File: config.mk
export PLATFORM = ihp-sg13g2
export DESIGN_NAME = nmea_sentence_filter
export DESIGN_NICKNAME = d
export VERILOG_FILES = /design/src/rtl/nmea_sentence_filter.sv
export SDC_FILE = /design/constraint.sdc
export NUM_CORES = 1
export LEC_CHECK = 0
export ABC_AREA = 1
export BUFFER_PORTS_ARGS = -buffer_cell sg13g2_buf_1
export CAP_MARGIN = 15
export CORE_MARGIN = 24
export CORE_UTILIZATION = 60
export CTS_CLUSTER_SIZE = 8
export DETAILED_ROUTE_END_ITERATION = 7
export PLACE_DENSITY = 0.9
export SKIP_LAST_GASP = 1
export SYNTH_ARGS = -nofsm -noshare
export SYNTH_HDL_FRONTEND = slang
export SYNTH_SLANG_ARGS = --single-unit
File: constraint.sdc
create_clock -name clk_50MHz -period 1.8 [get_ports clk_50MHz]
set_input_delay 0.09 -clock clk_50MHz [delete_from_list [all_inputs] [get_ports clk_50MHz]]
set_output_delay 0.09 -clock clk_50MHz [all_outputs]
set_load 0.02 [all_outputs]
File: src/rtl/nmea_sentence_filter.sv
// nmea_sentence_filter: buffers one NMEA sentence, verifies its XOR checksum, replays it on success.
// Define NMEA_CKSUM_CHECK_EN to enforce the checksum compare; otherwise every well-formed sentence passes.
module nmea_sentence_filter #(
    parameter int MAX_LEN   = 82,
    parameter int ADDR_BITS = 7
) (
    input  logic       clk_50MHz,
    input  logic       reset,
    input  logic [7:0] in_data,
    input  logic       in_valid,
    output logic       in_ready,
    output logic [7:0] out_data,
    output logic       out_valid,
    input  logic       out_ready,
    output logic       out_sof,
    output logic       out_eof,
    output logic       sent_ok,
    output logic       sent_err,
    output logic [7:0] err_count
);
    typedef enum logic [2:0] {IDLE, COLLECT, CK_HI, CK_LO, CHECK, REPLAY} state_t;

    localparam logic [ADDR_BITS:0]   LEN_MAX = (ADDR_BITS + 1)'(MAX_LEN);
    localparam logic [ADDR_BITS:0]   ONE_L   = 1;
    localparam logic [ADDR_BITS-1:0] ONE_A   = 1;
`ifdef NMEA_CKSUM_CHECK_EN
    localparam logic CK_EN = 1'b1;
`else
    localparam logic CK_EN = 1'b0;
`endif

    state_t                 r_state, w_next;
    logic [ADDR_BITS:0]     r_len;
    logic [ADDR_BITS-1:0]   r_rd;
    logic [7:0]             r_acc, r_ck, r_err_cnt;
    logic [7:0]             r_buf [0:(1<<ADDR_BITS)-1];
    logic                   w_xfer, w_dollar, w_star, w_hex, w_full, w_store, w_match;
    logic [3:0]             w_nib;
    logic [ADDR_BITS-1:0]   w_last;

    assign in_ready  = (r_state != CHECK) && (r_state != REPLAY);
    assign out_valid = (r_state == REPLAY);
    assign out_data  = out_valid ? r_buf[r_rd] : 8'h00;
    assign w_last    = r_len[ADDR_BITS-1:0] - ONE_A;
    assign out_sof   = out_valid && (r_rd == '0);
    assign out_eof   = out_valid && (r_rd == w_last);
    assign err_count = r_err_cnt;

    assign w_xfer   = in_valid && in_ready;
    assign w_dollar = (in_data == 8'h24);
    assign w_star   = (in_data == 8'h2A);
    assign w_hex    = (in_data >= 8'h30 && in_data <= 8'h39) ||
                      (in_data >= 8'h41 && in_data <= 8'h46) ||
                      (in_data >= 8'h61 && in_data <= 8'h66);
    // letters A-F / a-f share low nibbles 1..6, so +9 maps both cases to 10..15
    assign w_nib    = (in_data <= 8'h39) ? in_data[3:0] : in_data[3:0] + 4'd9;
    assign w_full   = (r_len >= LEN_MAX);
    assign w_store  = w_xfer && (r_state == COLLECT) && !w_dollar && !w_star && !w_full;
    assign w_match  = !CK_EN || (r_acc == r_ck);

    always_comb begin
        w_next   = r_state;
        sent_ok  = 1'b0;
        sent_err = 1'b0;
        case (r_state)
            IDLE: if (w_xfer && w_dollar) w_next = COLLECT;
            COLLECT: if (w_xfer) begin
                if (w_dollar) begin
                    sent_err = 1'b1;
                end else if (w_star) begin
                    w_next = CK_HI;
                end else if (w_full) begin
                    sent_err = 1'b1;
                    w_next   = IDLE;
                end
            end
            CK_HI, CK_LO: if (w_xfer) begin
                if (w_dollar) begin
                    sent_err = 1'b1;
                    w_next   = COLLECT;
                end else if (!w_hex) begin
                    sent_err = 1'b1;
                    w_next   = IDLE;
                end else begin
                    w_next = (r_state == CK_HI) ? CK_LO : CHECK;
                end
            end
            CHECK: begin
                sent_ok  = w_match;
                sent_err = !w_match;
                w_next   = w_match ? REPLAY : IDLE;
            end
            REPLAY: if (out_ready && out_eof) w_next = IDLE;
            default: w_next = IDLE;
        endcase
    end

    always_ff @(posedge clk_50MHz or negedge reset) begin
        if (!reset) begin
            r_state   <= IDLE;
            r_len     <= '0;
            r_acc     <= '0;
            r_ck      <= '0;
            r_rd      <= '0;
            r_err_cnt <= '0;
        end else begin
            r_state <= w_next;
            if (w_xfer && w_dollar) begin
                r_len <= ONE_L;
                r_acc <= '0;
            end else if (w_store) begin
                r_len <= r_len + ONE_L;
                r_acc <= r_acc ^ in_data;
            end
            if (w_xfer && r_state == CK_HI) r_ck[7:4] <= w_nib;
            if (w_xfer && r_state == CK_LO) r_ck[3:0] <= w_nib;
            if (r_state != REPLAY) r_rd <= '0;
            else if (out_ready) r_rd <= r_rd + ONE_A;
            if (sent_err && r_err_cnt != 8'hFF) r_err_cnt <= r_err_cnt + 8'd1;
        end
    end

    // sentence storage carries no reset; a '$' always lands at address 0
    always_ff @(posedge clk_50MHz) begin
        if (w_xfer && w_dollar) r_buf[0] <= in_data;
        else if (w_store) r_buf[r_len[ADDR_BITS-1:0]] <= in_data;
    end
endmodule
### After elaboration in Yosys (flattened, before gate mapping)

Memory sizes are Yosys's and may differ from the RTL's.
Index checks and enable logic that the tools add are counted.

| word-level totals | value |
|---|---|
| flip-flop bits (word level) | 26 |
| RAM bits | 1,024 |
| input bits | 12 |
| output and inout port bits | 22 |
| word-level logic and storage cells | 92 |
| memories | 1 |

Memory list:

| name | words | bits a word | read ports | clocked after Yosys merged registers in | write ports | line | RTL |
|---|---|---|---|---|---|---|---|
| r_buf | 128 | 8 | 1 | 0 | 1 | 36 | `logic [7:0] r_buf [0:(1<<ADDR_BITS)-1];` |

| operators by class | value |
|---|---|
| add/sub/neg operators | 4 |
| $lt $le $gt $ge | 7 |
| equal/unequal tests | 17 |
| mux-type cells | 33 |
| reduce and logical (&&, ||, !) cells | 26 |

Operators with widths:

| operator | number |
|---|---|
| $mux 8 | 4 |
| $mux 3 | 10 |
| $ge 8x7->1 const B | 3 |
| $mux 7 | 3 |
| $add 8x1->8 const B | 2 |
| $eq 8x6->1 const B | 2 |
| $le 8x7->1 const B | 2 |
| $pmux 3 s5 | 1 |
| $logic_and 1x1->1 | 14 |
| $mux 1 | 14 |
| $ne 3x3->1 const B | 3 |
| $ge 8x6->1 const B | 1 |
| $le 8x6->1 const B | 1 |
| $ne 2x2->1 const B | 4 |
| $ne 8x8->1 const B | 1 |
| $reduce_or 8->1 | 1 |
| $add 7x1->7 const B | 1 |
| $eq 7x7->1 | 1 |
| $logic_not 7->1 | 1 |
| $sub 7x1->7 const B | 1 |
| $eq 3x2->1 const B | 2 |
| $eq 3x3->1 const B | 2 |
| $reduce_and 6->1 | 1 |
| $reduce_bool 2->1 | 2 |
| 7 further kinds | 10 |

### Logic depth before layout (Yosys ltp)

| logic depth | value |
|---|---|
| word-level depth | 12 |
| depth in mapped cells | 16 |
| gate-level depth less buffers | 13 |

### Worst setup path before layout

Ideal clock, no wire load.

| timing path | value |
|---|---|
| kind | flip-flop to flip-flop |
| from | register r_state[0] |
| to | memory r_buf[29][7] |
| library setup time | 0.118 ns |
| data arrival time | 1.371 ns |
| data required time | 1.682 ns |
| setup slack | 0.311 ns |
| cell stages (with the launch flop) | 16 |
| path buffers | 6 |
| period minus slack after synthesis | 1.489 ns |
| path through | dfrbpq_1 -> buf_8 -> inv_8 -> nor3_2 -> inv_4 -> a21oi_2 -> nand4_1 -> buf_4 -> buf_16 -> nor3_2 -> buf_8 -> buf_8 -> nand3_1 -> buf_8 -> nand2_2 -> nand2_2 |

| between the ends | value |
|---|---|
| word-level cells in the longest chain between the ends | 12 |
| elaborated cells between the ends (all ways) | 18 |
| those cells by class | eq/ne: 3; mux: 7; reduce/logical: 8 |

RTL lines:

| item | line | RTL |
|---|---|---|
| from (decl) | 32 | `state_t r_state, w_next;` |
| from (signal assigned) | 107 | `r_state <= w_next;` |
| $ne 3x3->1 | 41 | `assign in_ready = (r_state != CHECK) && (r_state != REPLAY);` |
| $logic_and 1x1->1 | 41 |  |
| $logic_and 1x1->1 | 49 | `assign w_xfer = in_valid && in_ready;` |
| $logic_and 1x1->1 (4 in series) | 58 | `assign w_store = w_xfer && (r_state == COLLECT) && !w_dollar && !w_star && !w_full;` |
| $mux 1 | 126 | `else if (w_store) r_buf[r_len[ADDR_BITS-1:0]] <= in_data;` |
| $mux 1 | 125 | `if (w_xfer && w_dollar) r_buf[0] <= in_data;` |
| $mux 1 (not written as such) | 126 |  |
| $reduce_or 8->1 (no line) | n/a |  |
| $mux 7 (no line) / $mux 1 (equally long branches) | n/a |  |
| to (decl) | 36 |  |

Parallel ways exist; a longest one is shown, timed or not.

### Final worst setup path

| timing path | value |
|---|---|
| from | register r_rd[1] |
| to | output out_data[0] |

| between the ends | value |
|---|---|
| word-level cells in the longest chain between the ends | 2 |

RTL lines:

| item | line | RTL |
|---|---|---|
| from (decl) | 34 | `logic [ADDR_BITS-1:0] r_rd;` |
| from (signal assigned) | 118 | `else if (out_ready) r_rd <= r_rd + ONE_A;` |
| $mem_v2 128x8 | n/a |  |
| $mux 8 | 43 | `assign out_data = out_valid ? r_buf[r_rd] : 8'h00;` |
| to (decl) | 12 | `output logic [7:0] out_data,` |

No other way between the ends.

==> summary.txt <==
Outcome
  • Status: finished with violations
  • Failing checks: fanout limit, setup timing

Power
  • Pleak: around 2800 nW
  • Peak VDD IR: around 0.032 V
  • PwrDens: roughly 440 nW/um^2
  • Total power: 38.8 mW

Die
  • Die area: roughly 150000 um^2
  • Core area: around 120000 um^2
  • N_taps: 0
  • Die width: 393 um
  • I/O pin count: 34
  • Die span in y: just under 400 um
  • Starting Density: between 60% and 70%
  • Rows: 90

Worst setup path
  • Launching point of the worst reg2reg path: r_len[2]$_DFFE_PN0P_
  • Type of origin of the critical path: register
  • CP endpoint kind: output pin
  • Worst EP required: about 1700 ps
  • Critical Path Source: r_rd[1]$_DFFE_PN0P_
  • Worst Setup Path Type: register to output pin
  • Arr. time, crit path: 2240 ps
  • Crit-path max FO: 5

Placement
  • # port buffers: 33
  • HPWL after DPL: 119 mm
  • Final GP Congestion: 0.513
  • DP Worst Slack: -278 ps

STA
  • Fin crit period: between 2000 and 2500 ps
  • Setup TNS: -63260 ps
  • Slew @ Worst Pin: 518 ps
  • Final hold vios: 0
  • Final period util: 129%
  • Slew margin rel.: about four fifths
  • Setup Skew: 34.7 ps
  • Max-fanout violation count: 1
  • Setup ws final: -526 ps
  • Pins Over Slew Limit: 0
  • RSZ-0062 raised after global routing: yes
  • Final setup viols: 650
  • Final hold slack: approximately 120 ps
  • Max frequency: roughly 430 MHz

Drt
  • Via density: 7.70
  • Post-DRT Antenna Nets: 0
  • DRT iter0 DRCs: around 7300
  • # DRC: 0
  • WL/cell: between 40 and 50 um
  • Via count: 45396
  • Post-Route WL: around 250 mm
  • DRT Pass-1 Iters: 6

Flow run
  • Max-cap violations: 0

Clock tree
  • CTS root buffer: buf_16
  • H-tree depth: 4
  • Clk buf depth: 3
  • # clock sinks: approximately 680
  • Latest clock arrival within the worst-skew pair: 380 ps
  • CTS tree: done
  • Num CTS Buffers: ~100
  • Worst-path clk slew: 30 ps

Logic synthesis
  • Avg Synthesized Cell Area: 15.2 um^2
  • Post-synth top area share: 46.7%
  • Post-synth top flop: dfrbpq_1
  • Mapped Area: approximately 70000 um^2
  • Library cells used by synthesis: 34
  • Most common cell in the netlist: nand2_1
  • Gate Count Post-Synth: around 4700
  • #FFs+latches synth: 682
  • Sequential cell area fraction in the yosys report: between 40% and 50%
  • Yosys top cell by area: dfrbpq_1
  • YS warnings: 3
  • Most instantiated cells after synthesis: 1471 x nand2_1, 837 x nand3_1, 682 x dfrbpq_1, 263 x nand2_2, 199 x nand2b_1
  • Synth top area cells: dfrbpq_1 47%, nand2_1 15%, nand3_1 11%

Global routing
  • Vias in the first global route: 36621
  • Gr usage total: about 15%
  • First-pass GRT wire length: roughly 280 mm
  • Largest net degree at the start of global routing: 17
  • Initial antenna violation count: 0
  • GRT overflow: 0

Finish
  • Fin nets: 5899
  • Layout area overhead: 23.7%
  • Post-route core utilization: around three quarters
  • Ant. Diodes: 0
  • Layout cell share with drive strength beyond 1: 21.2%
  • Filler cells: between 3000 and 4000

Hold path
  • Min-delay worst type: input port to async pin
==> layout make-up <==
cell class	count	area, um^2	area share [%]
clock buffer	114	5170	5.85
inverter	136	822	0.930
multi-input combinational	3401	30300	34.3
sequential	682	33400	37.8
tie	656	4760	5.38
timing repair buffer	907	13900	15.7
==> cell families (layout without fill, tap and decap cells) <==
family	after synthesis	after routing	share of synthesized area (%)
DFF	682	682	46.7
and+or+nand+nor	2969	2969	34.6
other	1	656	0.0102
buffers and inverters	614	1157	12.4
muxes	24	24	0.609
xor gates and xnor gates	13	13	0.264
AOI/OAI and AO/OA	395	395	5.38
==> registers in the layout (all words and copies together), names as in the netlist <==
register,flops
r_buf,656
err_count,8
r_len,8
r_rd,7
r_state,3
==> what timing repair did <==
item / in CTS / in global routing
resized for setup: 203 / 720
setup endpoints to repair: 497 / 668
hold buffers: 1 / 0
setup buffers: 28 / 119
hold endpoints to repair: 1 / 0
pin swaps: 54 / 295
==> worst max-delay path: stages (launching register included) <==
cell and delay [ps]:
dfrbpq_2 260, inv_1 160, nand2_1 270, buf_2 190, nor2_1 180, a221oi_1 190, nor2_1 140, a21oi_1 110
nand2_1 50, nand2_1 70, nor2_2 140, buf_8 120
==> layer usage <==
metal / vias up / routed length (um) / global-route usage, %
Metal5: - / 4130 / 0.178
Metal4: 604 / 63600 / 3.47
Metal3: 6819 / 88000 / 21.7
Metal2: 20453 / 94700 / 37.2
Metal1: 17520 / - / -
==> per-stage QoR <==
| step | cells | area [um^2] |
|---|---|---|
| after floorplan | 5353 | 76300 |
| after global placement | 5645 | 75900 |
| after detailed placement | 5646 | 75900 |
| after CTS | 5784 | 82400 |
| after global routing | 5896 | 88400 |
| final | 5896 | 88400 |
==> cell usage in the layout, fill, tap and decap left out <==
| master | Yosys | final |
|---|---|---|
| inv_4 | 5 | 9 |
| a21o_1 | 3 | 3 |
| nor3_2 | 14 | 21 |
| a22oi_1 | 122 | 122 |
| xnor2_1 | 10 | 10 |
| and2_1 | 3 | 3 |
| mux2_1 | 24 | 24 |
| nand2_1 | 1471 | 1231 |
| nand3_1 | 837 | 837 |
| nor3_1 | 21 | 14 |
| buf_2 | 163 | 130 |
| dfrbpq_1 | 682 | 671 |
| nand4_1 | 8 | 8 |
| a21oi_2 | 3 | 27 |
| xor2_1 | 3 | 3 |
| tiehi | 1 | 656 |
| dfrbpq_2 | 0 | 11 |
| buf_1 | 65 | 388 |
| nand3b_1 | 3 | 3 |
| inv_2 | 4 | 4 |
| nor2_2 | 15 | 35 |
| nor2b_1 | 21 | 17 |
| dlygate4sd3_1 | 0 | 1 |
| nor4_2 | 0 | 1 |
| a221oi_1 | 3 | 3 |
| nor4_1 | 4 | 3 |
| inv_1 | 125 | 121 |
| inv_8 | 2 | 2 |
| buf_8 | 90 | 210 |
| nand2_2 | 263 | 503 |
| nand2b_1 | 199 | 199 |
| buf_16 | 55 | 190 |
| a21oi_1 | 101 | 77 |
| buf_4 | 105 | 102 |
| nor2b_2 | 2 | 6 |
| o21ai_1 | 163 | 163 |
| nor2_1 | 108 | 88 |
==> where the power goes <==
group	internal (mW)	switching (mW)	total, mW
registers	20.7	0.106	20.8
logic	1.15	2.40	3.55
clock network	9.20	5.30	14.5
total	31.0	7.81	38.8
==> path summary, 6_finish.rpt <==
| kind | to | slack [ps] | depth (start not counted) |
|---|---|---|---|
| max in group asynchronous | r_rd[5]$_DFFE_PN0P_ | 1300 | 2 |
| min reg2reg | r_buf[5][1]$_DFFE_PP_ | 290 | 2 |
| max | out_data[0] | -530 | 11 |
| min | r_state[0]$_DFFE_PN0P_ | 120 | 1 |
| min in group clk_50MHz | r_buf[58][3]$_DFFE_PP_ | 200 | 4 |
| max reg2reg | r_buf[31][5]$_DFFE_PP_ | -250 | 16 |
Power figures use the tool's default switching activity.
